## src/rtl/scan_ascii_fifo.sv

```systemverilog
// scan_ascii_fifo: PS/2 key events to ASCII with Shift/Caps tracking, typematic filter and FWFT character queue
module scan_ascii_fifo #(
  parameter int FIFO_AW = 3,
  parameter int UPPER_EN = 1,
  parameter int REPEAT_FILTER = 1
) (
  input  logic             clk,
  input  logic             rst,
  input  logic             code_valid,
  input  logic [9:0]       code,
  input  logic             char_ready,
  output logic             char_valid,
  output logic [7:0]       char,
  output logic [FIFO_AW:0] fifo_count,
  output logic             overflow,
  output logic             shift_state,
  output logic             caps_state
);
  localparam int DEPTH = 1 << FIFO_AW;
  localparam logic [FIFO_AW:0] FULL = (FIFO_AW+1)'(DEPTH);
  localparam logic [FIFO_AW:0] CNT1 = (FIFO_AW+1)'(1);
  localparam logic [FIFO_AW-1:0] PTR1 = FIFO_AW'(1);
  logic [7:0] r_mem [DEPTH];
  logic [FIFO_AW-1:0] r_wp, r_rp;
  logic [FIFO_AW:0] r_count;
  logic r_lsh, r_rsh, r_caps, r_ovf;
  logic r_held_v, r_held_e;
  logic [7:0] r_held_s;
  logic w_ext, w_brk, w_make, w_held_hit, w_shift, w_upper;
  logic w_letter, w_digit, w_push, w_pop, w_full, w_write;
  logic [7:0] w_scan, w_base, w_sym, w_ascii;
  assign w_ext = code[9];
  assign w_brk = code[8];
  assign w_scan = code[7:0];
  assign w_make = code_valid & ~w_brk;
  assign w_held_hit = r_held_v & (r_held_e == w_ext) & (r_held_s == w_scan);
  assign w_shift = r_lsh | r_rsh;
  assign w_upper = (UPPER_EN != 0) & (w_shift ^ r_caps);
  assign w_letter = (w_base >= 8'h61) & (w_base <= 8'h7A);
  assign w_digit = (w_base >= 8'h30) & (w_base <= 8'h39);
  assign w_ascii = (w_letter & w_upper) ? w_base - 8'h20 :
                   (w_digit & (UPPER_EN != 0) & w_shift) ? w_sym : w_base;
  assign w_push = w_make & (w_base != 8'h00) & ~((REPEAT_FILTER != 0) & w_held_hit);
  assign w_pop = (r_count != '0) & char_ready;
  assign w_full = r_count == FULL;
  assign w_write = w_push & (~w_full | w_pop);
  assign char_valid = r_count != '0;
  assign char = char_valid ? r_mem[r_rp] : 8'h00;
  assign fifo_count = r_count;
  assign overflow = r_ovf;
  assign shift_state = w_shift;
  assign caps_state = r_caps;
  // Unshifted lookup; modifiers and unknown codes stay 00 so they never enqueue
  always_comb begin
    w_base = 8'h00;
    if (w_ext) begin
      case (w_scan)
        8'h74: w_base = 8'h1C;
        8'h6B: w_base = 8'h1D;
        8'h75: w_base = 8'h1E;
        8'h72: w_base = 8'h1F;
        default: w_base = 8'h00;
      endcase
    end else begin
      case (w_scan)
        8'h1C: w_base = 8'h61;
        8'h32: w_base = 8'h62;
        8'h21: w_base = 8'h63;
        8'h23: w_base = 8'h64;
        8'h24: w_base = 8'h65;
        8'h2B: w_base = 8'h66;
        8'h34: w_base = 8'h67;
        8'h33: w_base = 8'h68;
        8'h43: w_base = 8'h69;
        8'h3B: w_base = 8'h6A;
        8'h42: w_base = 8'h6B;
        8'h4B: w_base = 8'h6C;
        8'h3A: w_base = 8'h6D;
        8'h31: w_base = 8'h6E;
        8'h44: w_base = 8'h6F;
        8'h4D: w_base = 8'h70;
        8'h15: w_base = 8'h71;
        8'h2D: w_base = 8'h72;
        8'h1B: w_base = 8'h73;
        8'h2C: w_base = 8'h74;
        8'h3C: w_base = 8'h75;
        8'h2A: w_base = 8'h76;
        8'h1D: w_base = 8'h77;
        8'h22: w_base = 8'h78;
        8'h35: w_base = 8'h79;
        8'h1A: w_base = 8'h7A;
        8'h45: w_base = 8'h30;
        8'h16: w_base = 8'h31;
        8'h1E: w_base = 8'h32;
        8'h26: w_base = 8'h33;
        8'h25: w_base = 8'h34;
        8'h2E: w_base = 8'h35;
        8'h36: w_base = 8'h36;
        8'h3D: w_base = 8'h37;
        8'h3E: w_base = 8'h38;
        8'h46: w_base = 8'h39;
        8'h29: w_base = 8'h20;
        8'h5A: w_base = 8'h0D;
        8'h66: w_base = 8'h08;
        8'h76: w_base = 8'h1B;
        default: w_base = 8'h00;
      endcase
    end
  end
  // Shifted digit symbols, indexed by the unshifted digit value
  always_comb begin
    w_sym = 8'h00;
    case (w_base[3:0])
      4'd0: w_sym = 8'h29;
      4'd1: w_sym = 8'h21;
      4'd2: w_sym = 8'h40;
      4'd3: w_sym = 8'h23;
      4'd4: w_sym = 8'h24;
      4'd5: w_sym = 8'h25;
      4'd6: w_sym = 8'h5E;
      4'd7: w_sym = 8'h26;
      4'd8: w_sym = 8'h2A;
      4'd9: w_sym = 8'h28;
      default: w_sym = 8'h00;
    endcase
  end
  // Modifier flags and held key; Caps only toggles on a fresh press
  always_ff @(posedge clk) begin
    if (rst) begin
      r_lsh <= 1'b0;
      r_rsh <= 1'b0;
      r_caps <= 1'b0;
      r_held_v <= 1'b0;
      r_held_e <= 1'b0;
      r_held_s <= 8'h00;
    end else if (code_valid) begin
      if (!w_brk) begin
        if (!w_held_hit) {r_held_v, r_held_e, r_held_s} <= {1'b1, w_ext, w_scan};
        if (!w_ext && w_scan == 8'h12) r_lsh <= 1'b1;
        if (!w_ext && w_scan == 8'h59) r_rsh <= 1'b1;
        if (!w_ext && w_scan == 8'h58 && !w_held_hit) r_caps <= ~r_caps;
      end else begin
        if (w_held_hit) r_held_v <= 1'b0;
        if (!w_ext && w_scan == 8'h12) r_lsh <= 1'b0;
        if (!w_ext && w_scan == 8'h59) r_rsh <= 1'b0;
      end
    end
  end
  // Queue pointers, occupancy and sticky overflow; a full queue accepts a push only alongside a pop
  always_ff @(posedge clk) begin
    if (rst) begin
      r_wp <= '0;
      r_rp <= '0;
      r_count <= '0;
      r_ovf <= 1'b0;
    end else begin
      if (w_write) r_wp <= r_wp + PTR1;
      if (w_pop) r_rp <= r_rp + PTR1;
      r_count <= (w_write & ~w_pop) ? r_count + CNT1 : (~w_write & w_pop) ? r_count - CNT1 : r_count;
      if (w_push & w_full & ~w_pop) r_ovf <= 1'b1;
    end
  end
  // Character storage
  always_ff @(posedge clk) begin
    if (w_write) r_mem[r_wp] <= w_ascii;
  end
endmodule

```

## config.mk

```make
export PLATFORM = asap7
export DESIGN_NAME = scan_ascii_fifo
export DESIGN_NICKNAME = d
export VERILOG_FILES = /design/src/rtl/scan_ascii_fifo.sv
export SDC_FILE = /design/constraint.sdc
export NUM_CORES = 1
export LEC_CHECK = 0
export BUFFER_PORTS_ARGS = -buffer_cell BUFx2_ASAP7_75t_R
export CAP_MARGIN = 10
export CORE_ASPECT_RATIO = 1.25
export CORE_MARGIN = 0.5
export CORE_UTILIZATION = 62
export CORNER = BC
export CTS_CLUSTER_SIZE = 24
export DETAILED_ROUTE_END_ITERATION = 10
export GPL_TIMING_DRIVEN = 0
export PLACE_DENSITY = 0.83
export SLEW_MARGIN = 10
export SYNTH_ARGS = -nofsm -noshare
export SYNTH_HDL_FRONTEND = slang
export SYNTH_SLANG_ARGS = --single-unit
```

## constraint.sdc

```tcl
# times in ps, capacitances in fF
create_clock -name clk -period 360 [get_ports clk]
set_input_delay 18 -clock clk [delete_from_list [all_inputs] [get_ports clk]]
set_output_delay 18 -clock clk [all_outputs]
set_load 0.5 [all_outputs]
```

==> results by group, run 1 <==
Run status
  – Status: finished clean

Logic synthesis
  – Simple-gate portion of the synthesized area: 0.2890
  – Post-synthesis compound-gate area fraction: 0.2679
  – Mapped cell area: about 76 um^2
  – YS warnings: 1
  – Netlist cell types: 41
  – Xor and xnor fraction of the mapped netlist area: 0.02945
  – Synth Net Count: 646
  – Post-synth top flop: DFFHQNx1
  – Fraction of the mapped netlist area in adder cells: 0.002677
  – Mapped Cells: 631
  – Sequential cell area fraction in the yosys report: 0.3175
  – #FFs+latches synth: 83
  – Syn Area/Cell: 0.1208 um^2
  – Main combinational cell family by area after synthesis: simple AND/OR/NAND/NOR gates
  – Fraction of registers with async set/reset: 0

Timing
  – Slew headroom: 0.7766
  – RSZ-0062 raised after global routing: no
  – Final Max Slew Viols: 0
  – Achievable Freq: 3641 MHz
  – Worst hold slack: 2.507 ps
  – Tmin final: approximately 270 ps
  – Total negative slack: 0 ps
  – Worst Max-Slew Pin Slew: a little over 70 ps
  – Final period util: 0.7630
  – Final-report setup violation count: 0
  – Final hold vios: 0
  – Worst Skew: approximately 3 ps

Clock network
  – Clock latency on the worst-skew pair: 48 ps
  – Longest Clk Path Bufs: 2
  – Clock buffer count from CTS: 9
  – Clock transition at path regs: 19 ps
  – H-tree depth: 3
  – Post-CTS sizing: 0
  – CTS Sinks: slightly above 80
  – Clock root buffer: BUFx4
  – CTS tree: built

GRT
  – Gr ovfl total: 0
  – First-pass GRT wire length: 2380 um
  – GRT Util Overall: 0.1247
  – Largest net degree at the start of global routing: 15
  – Vias in the first global route: ~5300

Power and ir drop
  – PwrDens: between 10000 and 15000 mW/mm^2
  – Total Power: 0.9862 mW
  – Peak supply drop: 0.004347 V
  – Leakage: 56.96 nW

Die
  – Die width: ~11 um
  – Die Height: 13.40 um
  – Core Area: 119.4 um^2
  – Die area: 146.3 um^2
  – # IOs: 30
  – # rows: 45
  – Initial Util: 0.6385

Route
  – Routed vias/inst: around 7.3
  – TritonRoute pass-1 iters: 4
  – DR WL/cell: 1.896 um
  – DRT antenna net count: 0
  – Drt initial violations: 135
  – Vias: 5593
  – # DRC: 0
  – WL final: 1454 um

Finish
  – Layout cell share with drive strength beyond 1: 0.4165
  – Ant. Diodes: 0
  – NumNets Final: 687
  – Most common cell after layout, fill and taps aside: NAND2x1
  – Syn-to-layout area delta: 8.261%
  – Most frequent cells in the layout: NAND2x1, DFFHQNx1, OA21x2, BUFx2, INVx1
  – Final Core Density: 0.6912

Job
  – Max Cap Viol: 0

Hold path
  – Hold Path Class: primary input to flip-flop
  – Hold Path Origin: code_valid

Place
  – Placer Congestion: 0.5485
  – DP Wirelength: 1131 um
  – Buffers on Ports: 24

Critical path
  – Worst Setup SP: fifo_count[1]
  – Slowest cell on the critical path: DFFHQNx1
  – Crit path DAT: 317 ps
  – Worst path required time: 402 ps
  – Crit Path Class: flip-flop to flip-flop
  – Worst path max stage delay: roughly 55 ps
  – Crit-path max FO: 9
  – CP Capture Type: flip-flop
  – Crit path top cell by count: AND2x2
  – Worst Setup Start Kind: flip-flop
  – R2r startpoint: fifo_count[1]
  – Cells along the critical path: AND3x1 > NAND2x1 > AND2x2 > OR3x1 > AOI21x1 > FAx1 > NOR2x1 > AO22x1 > XNOR2x2 > AND2x2
==> power by group <==
part           internal [mW]  total (mW)  switching (mW)  leakage [nW]
registers              0.400       0.429          0.0294          11.7
logic                  0.192       0.355           0.163          44.1
clock network         0.0738       0.202           0.129          1.09
total                  0.665       0.986           0.321          57.0
==> cell type report <==
cell class,count,area [um^2]
Inverter,61,2.785
Tap cell,90,2.624
Fill cell,663,36.87
Clock inverter,6,0.4957
Clock buffer,10,0.9914
Buffer,50,4.301
Timing Repair Buffer,30,2.187
Tie cell,1,0.04374
Sequential cell,83,24.20
Multi-Input combinational cell,436,44.91
==> cell usage after synthesis, drive strengths merged, types with 2 or more instances <==
library cell | n | area share
AND2 | 26 | 0.031
AND3 | 26 | 0.030
AND4 | 10 | 0.013
AO21 | 18 | 0.021
AO221 | 3 | 0.0057
AO32 | 2 | 0.0031
AOI21 | 5 | 0.0076
AOI211 | 4 | 0.0092
AOI22 | 4 | 0.0076
AOI221 | 2 | 0.0054
BUF | 50 | 0.056
DFFHQN | 83 | 0.32
INV | 61 | 0.037
NAND2 | 112 | 0.13
NOR2 | 16 | 0.018
OA21 | 71 | 0.095
OA211 | 54 | 0.083
OA22 | 2 | 0.0038
OA222 | 2 | 0.0046
OAI21 | 9 | 0.014
OAI22 | 2 | 0.0038
OR2 | 8 | 0.0092
OR3 | 25 | 0.029
OR4 | 9 | 0.012
OR5 | 6 | 0.0092
XNOR2 | 7 | 0.015
XOR2 | 7 | 0.015
==> critical path, delay by kind of cell, from the launching register on <==
| family | cells | cell delay (ps) |
|---|---|---|
| XOR/XNOR | 1 | 21 |
| AND/OR/NAND/NOR | 6 | 128 |
| AO/OA/AOI/OAI | 2 | 38 |
| adder cells (fa/ha/maj) | 1 | 25 |
| flip-flops | 1 | 55 |
==> worst paths after layout <==
kind,cells past startpoint,end,slack [ps]
hold reg to reg,1,r_rsh,42
hold / removal,4,r_held_v,3
setup / recovery,10,fifo_count[2],85
setup reg to reg,10,fifo_count[2],85
==> what timing repair did <==
action | CTS | global route
endpoints found under the hold margin | 6 | 0
hold buffers | 6 | 0
setup buffers | 0 | 0
==> flip-flops by register name, indices dropped and copies added, names as in the netlist, named ones only <==
signal	count
r_mem	56
r_held_s	8
fifo_count	4
r_rp	3
r_wp	3
caps_state	1
overflow	1
r_held_e	1
r_held_v	1
r_lsh	1
r_rsh	1
==> metrics by stage <==
stage,setup slack (ps),instance area (um^2),cells
4_1_cts,86.91,82.54,767
2_1_floorplan,71.67,76.24,631
3_3_place_gp,38.94,80.61,745
5_1_grt,76.33,82.54,767
3_5_place_dp,37.43,80.61,745
6_report,85.34,82.54,767
==> cell families (layout without fill, tap and decap cells) <==
logic type                 after synthesis  after routing
AOI/OAI and AO/OA                      180            180
xor gates and xnor gates                14             14
adders and majority gates                1              1
buffers and inverters                  111            157
DFF                                     83             83
other                                    1              1
and+or+nand+nor                        241            241
==> routing by layer <==
metal	routed length, um	track usage
M4	82	0.01770
M2	496	0.2407
M7	0	0
M3	839	0.3008
M5	36	0.03463
M6	0	0
(Power assumes the default switching activity.)
==> inputs of run 2 (changes only) <==
clock period = 290 ps   (was 360 ps; I/O delays follow)
==> run 2 against run 1 <==
Net effect: power grew 24%; cell area grew 0.18%; via count fell by 0.48%; final cell count rose by 0.26%; largest power group unchanged.
==> results by group, run 2 (synthesized netlist as in run 1, its figures left out) <==
Die
  – # rows: 45 (unchanged)
  – Initial Util: 0.6385 (unchanged)
  – Die width: 10.92 um (unchanged)
  – Die area: 146.3 um^2 (unchanged)
  – Die Height: 13.40 um (unchanged)
  – # IOs: 30 (unchanged)
  – Core Area: 119.4 um^2 (unchanged)

Clock network
  – Postcts setup bufs: 0 (unchanged)
  – H-tree depth: 3 (unchanged)
  – Clock buffer count from CTS: 9 (unchanged)
  – CTS tree: built
  – Clock transition at path regs: 19 ps (about the same)
  – Clock latency on the worst-skew pair: 48 ps (about the same)
  – Hold buffers post-CTS: 8 (+2)
  – Post-CTS sizing: 0 (unchanged)
  – Clock root buffer: BUFx4
  – Longest Clk Path Bufs: 2 (unchanged)
  – CTS Sinks: 83 (unchanged)

Timing
  – Final period util: 0.9458 (+0.1828)
  – Slew headroom: 0.7740 (-0.002579)
  – Tmin final: 274.3 ps (-0.3842 ps)
  – Worst Skew: 3.056 ps (-0.009780 ps)
  – Final hold vios: 0 (unchanged)
  – RSZ-0062 raised after global routing: no
  – Final-report setup violation count: 0 (unchanged)
  – Achievable Freq: 3646 MHz (+0.14%)
  – Final Max Slew Viols: 0 (unchanged)
  – Total negative slack: 0 ps (unchanged)
  – Worst Max-Slew Pin Slew: 72.33 ps (+0.8250 ps)
  – Final setup margin: 15.72 ps (-69.62 ps)

Place
  – Buffers on Ports: 24 (unchanged)
  – DP Wirelength: 1131 um (unchanged)
  – Placer Congestion: 0.5485 (unchanged)
  – Cell area after placement: 80.61 um^2 (unchanged)
  – Post-place setup slack: -29.07 ps (-66.50 ps)

Finish
  – Most frequent cells in the layout: NAND2x1, DFFHQNx1, OA21x2, BUFx2, INVx1
  – NumNets Final: 689 (+0.29%)
  – Most common cell after layout, fill and taps aside: NAND2x1
  – Filler cells: 661 (-0.30%)
  – Final Core Density: 0.6924 (+0.001221)
  – Layout Cell Area excl Fill: 82.68 um^2 (+0.18%)
  – Syn-to-layout area delta: 8.453%
  – Layout cell share with drive strength beyond 1: 0.4183 (+0.001719)
  – Ant. Diodes: 0 (unchanged)
  – Sequential cell area: 24.20 um^2 (unchanged)
  – Number of flip-flops in the largest register: 56 (unchanged)
  – Area of the multi-input gates: 44.91 um^2 (unchanged)
  – Reg with most FFs: r_mem

Power and ir drop
  – Gate power share: 0.360 (about the same)
  – Sequential Power Share: 0.435 (about the same)
  – Int Power: 0.8259 mW (+24%)
  – Net Sw Power: 0.3986 mW (+24%)
  – Total Power: 1.225 mW (+24%)
  – Sw Ratio: 0.3255 (about the same)
  – Clock power share: 0.205 (about the same)
  – Leakage: 57.05 nW (+0.15%)
  – PwrDens: 14810 mW/mm^2 (+24%)
  – Peak supply drop: 0.005402 V (+24%)

Critical path
  – Worst Setup Start Kind: flip-flop
  – Crit path DAT: 317 ps (about the same)
  – Crit-path max FO: 9 (unchanged)
  – Worst path required time: 332 ps (-70 ps)
  – CP Capture Type: flip-flop
  – Crit Path Class: flip-flop to flip-flop

Route
  – TritonRoute pass-1 iters: 4 (unchanged)
  – DRT antenna net count: 0 (unchanged)
  – WL final: 1457 um (+0.21%)
  – Drt initial violations: 119 (-12%)
  – Routed vias/inst: 7.238 (-0.74%)
  – # DRC: 0 (unchanged)
  – DR WL/cell: 1.895 um (about the same)
  – Vias: 5566 (-0.48%)

GRT
  – Global routing's busiest layer: M3
  – M4 GRT Util: 0.01688 (-0.0008168)
  – Largest net degree at the start of global routing: 15 (unchanged)
  – Gr ovfl total: 0 (unchanged)
  – GRT Util Overall: 0.1248 (about the same)
  – GR Util M3: 0.3008 (unchanged)
  – M2 usage: 0.2420 (+0.001271)
  – Vias in the first global route: 5269 (+0.21%)
  – First-pass GRT wire length: 2384 um (+0.17%)

Job
  – Max Cap Viol: 0 (unchanged)

Run status
  – Status: finished clean

Hold path
  – Hold Path Class: primary input to flip-flop
-- run 2: cell types whose count changed in the layout (fill, tap and decap cells not counted), sizes merged --
| cell | delta |
|---|---|
| BUF | +2 |
-- run 2: critical path: stages, from the launching register on --
cell	delay (ps)
DFFHQNx1	55
AND3x1	31
NAND2x1	25
AND2x2	26
OR3x1	22
AOI21x1	20
FAx1	25
NOR2x1	10
AO22x1	18
XNOR2x2	21
AND2x2	14
-- run 2: power by group through the flow --
stage	Combinational, mW	Clock, mW	Sequential, mW
2_1_floorplan	0.360	0	0.547
3_3_place_gp	0.433	0	0.549
3_5_place_dp	0.436	0	0.550
4_1_cts	0.440	0.253	0.533
5_1_grt	0.459	0.265	0.535
6_report	0.441	0.251	0.532
-- run 2: routing by layer --
metal	up-vias	wire, um
M7	-	0
M5	0	33
M3	296	839
M6	0	0
M1	2247	-
M2	2990	499
M4	33	84
-- run 2: final cells by class --
cell class              count  share of cell area
multi-input cells         436              0.5431
flip-flops and latches     83              0.2927
plain buffers              50             0.05202
inverters                  61             0.03368
well taps                  90             0.03174
repair buffers             32             0.02821
clock buffers              10             0.01199
clock inverters             6            0.005995
tie cells                   1           0.0005290
-- run 2: final timing paths --
kind / from / end / slack [ps] / cells past startpoint
min: code[9] / r_held_e / 2 / 2
max: fifo_count[1] / fifo_count[2] / 16 / 10
max reg2reg: fifo_count[1] / fifo_count[2] / 16 / 10
min reg2reg: r_rsh / r_rsh / 42 / 1
-- run 2: through the flow --
step,hold WS [ps],cells
final,2.162,769
after global routing,0.5006,769
after CTS,0.2619,769
after detailed placement,33.17,745
after global placement,33.07,745
after floorplan,9.765,631
==> inputs of run 3 (changes only) <==
PLACE_DENSITY = 0.84   (was 0.83)
==> run 3 against run 2 <==
Net effect: sequential power about the same; maximum frequency decreased by 0.33%; clock power rose by 56%; critical endpoint unchanged; setup slack got worse by 0.92 ps; global-route usage is 0.32 points higher; largest power group unchanged; via count up 0.31%; sequential share of layout area shrank 0.55 points; sequential cell count unchanged; die area did not move; critical path type unchanged; cell area is 1.9% higher; combinational power about the same.
==> results by group, run 3 (synthesized netlist as in run 1, its figures left out) <==
Place
  – Cells after DPL: 745 (unchanged)
  – DP Wirelength: 1139 um (+0.71%)
  – Cell area after placement: 80.61 um^2 (unchanged)
  – Post-place setup slack: -29.19 ps (-0.1149 ps)
  – Placer Congestion: 0.5514 (+0.53%)
  – Buffers on Ports: 24 (unchanged)

Timing
  – Tmin final: 275.2 ps (+0.9200 ps)
  – Final setup margin: 14.80 ps (-0.9200 ps)
  – Worst Skew: 3.590 ps (+0.5336 ps)
  – Total negative slack: 0 ps (unchanged)
  – Achievable Freq: 3634 MHz (-0.33%)
  – RSZ-0062 raised after global routing: no
  – Final-report setup violation count: 0 (unchanged)
  – Worst Max-Slew Pin Slew: 69.34 ps (-2.987 ps)
  – Final Max Slew Viols: 0 (unchanged)
  – Slew headroom: 0.7833 (+0.009335)
  – Final hold vios: 0 (unchanged)
  – Final period util: 0.9490 (+0.003172)

Critical path
  – Crit path DAT: 319 ps (+2 ps)
  – Worst path max stage delay: 56 ps (about the same)
  – Worst Setup Start Kind: flip-flop
  – CP Capture Type: flip-flop
  – Slowest cell on the critical path: DFFHQNx1
  – Crit path top cell by count: AND2x2
  – Worst path top cell family by delay: simple AND/OR/NAND/NOR gates
  – Crit Path Class: flip-flop to flip-flop
  – WP buf/inv: 0 (unchanged)
  – Worst path required time: 333 ps (about the same)
  – Cells along the critical path: AND3x1 > NAND2x1 > AND2x2 > OR3x1 > AOI21x1 > FAx1 > NOR2x1 > AO22x1 > XNOR2x2 > AND2x2
  – Crit-path max FO: 9 (unchanged)

Die
  – Core Area: 119.4 um^2 (unchanged)
  – # IOs: 30 (unchanged)
  – Initial Util: 0.6385 (unchanged)
  – Die Height: 13.40 um (unchanged)
  – Die area: 146.3 um^2 (unchanged)
  – # rows: 45 (unchanged)
  – Die width: 10.92 um (unchanged)

Finish
  – Number of flip-flops in the largest register: 56 (unchanged)
  – Reg with most FFs: r_mem
  – Layout cell share with drive strength beyond 1: 0.4191 (+0.0008555)
  – NumNets Final: 690 (+0.15%)
  – Filler cells: 647 (-2.1%)
  – Layout Cell Area excl Fill: 84.27 um^2 (+1.9%)
  – Most common cell after layout, fill and taps aside: NAND2x1
  – Final std cells w/o fill: 770 (+0.13%)
  – Area of the multi-input gates: 44.91 um^2 (unchanged)
  – Sequential cell area: 24.20 um^2 (unchanged)
  – Syn-to-layout area delta: 10.54%
  – Most frequent cells in the layout: NAND2x1, DFFHQNx1, OA21x2, BUFx2, INVx1
  – Final Core Density: 0.7057 (+0.01331)
  – Ant. Diodes: 0 (unchanged)

Route
  – TritonRoute pass-1 iters: 4 (unchanged)
  – # DRC: 0 (unchanged)
  – Drt initial violations: 157 (+32%)
  – M2 wire length: 506 um (+1.4%)
  – WL final: 1482 um (+1.7%)
  – DRT antenna net count: 0 (unchanged)
  – Vias: 5583 (+0.31%)
  – DR WL/cell: 1.925 um (+1.6%)
  – Top Layer Used: M5
  – Routed vias/inst: 7.251 (+0.18%)
  – M4 wire len: 88 um (+4.8%)
  – M3 WL: 858 um (+2.3%)

GRT
  – Vias in the first global route: 5293 (+0.46%)
  – Largest net degree at the start of global routing: 16 (+1)
  – GRT Util Overall: 0.1280 (+0.003159)
  – First-pass GRT wire length: 2435 um (+2.1%)
  – Gr ovfl total: 0 (unchanged)

Job
  – Max Cap Viol: 0 (unchanged)

Power and ir drop
  – Leakage: 58.32 nW (+2.2%)
  – Peak supply drop: 0.007047 V (+30%)
  – PwrDens: 16210 mW/mm^2 (+9.5%)

Clock network
  – H-tree depth: 3 (unchanged)
  – CTS Sinks: 83 (unchanged)
  – Clock root buffer: BUFx4
  – Postcts setup bufs: 0 (unchanged)
  – Clock transition at path regs: 21 ps (+2 ps)
  – Clock latency on the worst-skew pair: 48 ps (about the same)
  – Longest Clk Path Bufs: 2 (unchanged)
  – Clock buffer count from CTS: 9 (unchanged)
  – CTS tree: built

Hold path
  – Hold Path Class: primary input to flip-flop

Run status
  – Status: finished clean
[run 3: cell count changes in the layout (fill, tap and decap cells not counted)]
cell,delta
CKINVDCx6p67,+1
CKINVDCx5p33,+1
BUFx24,+2
BUFx12,+2
INVx3,-3
INVx5,-2
[run 3: tightest hold or removal path, cell delays in order]
cell     delay (ps)
BUFx2            11
BUFx6f           14
OA211x2          22
[run 3: per-layer routing]
layer | up-vias | GRT usage
M7 | - | 0
M4 | 31 | 0.02341
M2 | 3009 | 0.2487
M3 | 294 | 0.3090
M5 | 0 | 0.02782
M6 | 0 | 0
M1 | 2249 | -
[run 3: path summary, 6_finish.rpt]
check                     start       endpoint  slack (ps)  cells past startpoint
setup / recovery  fifo_count[1]  fifo_count[2]          15                     10
setup reg to reg  fifo_count[1]  fifo_count[2]          15                     10
hold / removal          code[7]    r_held_s[7]           2                      3
hold reg to reg           r_rsh          r_rsh          43                      1
[run 3: cell type report]
class                   count  share of cell area
plain buffers              50             0.05104
clock buffers              13             0.02682
clock inverters             3            0.008824
inverters                  61             0.03304
multi-input cells         436              0.5329
flip-flops and latches     83              0.2872
well taps                  90             0.03114
tie cells                   1           0.0005190
repair buffers             33             0.02855
[run 3: stage by stage]
step / total power, mW / hold slack, ps
4_1_cts: 1.366 / 1.073
3_3_place_gp: 0.9822 / 33.03
6_report: 1.366 / 2.185
2_1_floorplan: 0.9067 / 9.765
5_1_grt: 1.402 / 0.6406
3_5_place_dp: 0.9878 / 32.85
[run 3: what timing repair did]
action | 4_1_cts | 5_1_grt
hold buffers | 9 | 0
hold endpoints to repair | 7 | 0
gates resized for setup | 0 | 0
[run 3: power by group]
part	total (mW)	switching [mW]	internal [mW]	leakage (nW)
Sequential	0.532	0.0366	0.496	11.7
Clock	0.391	0.170	0.221	2.31
Combinational	0.443	0.204	0.239	44.3
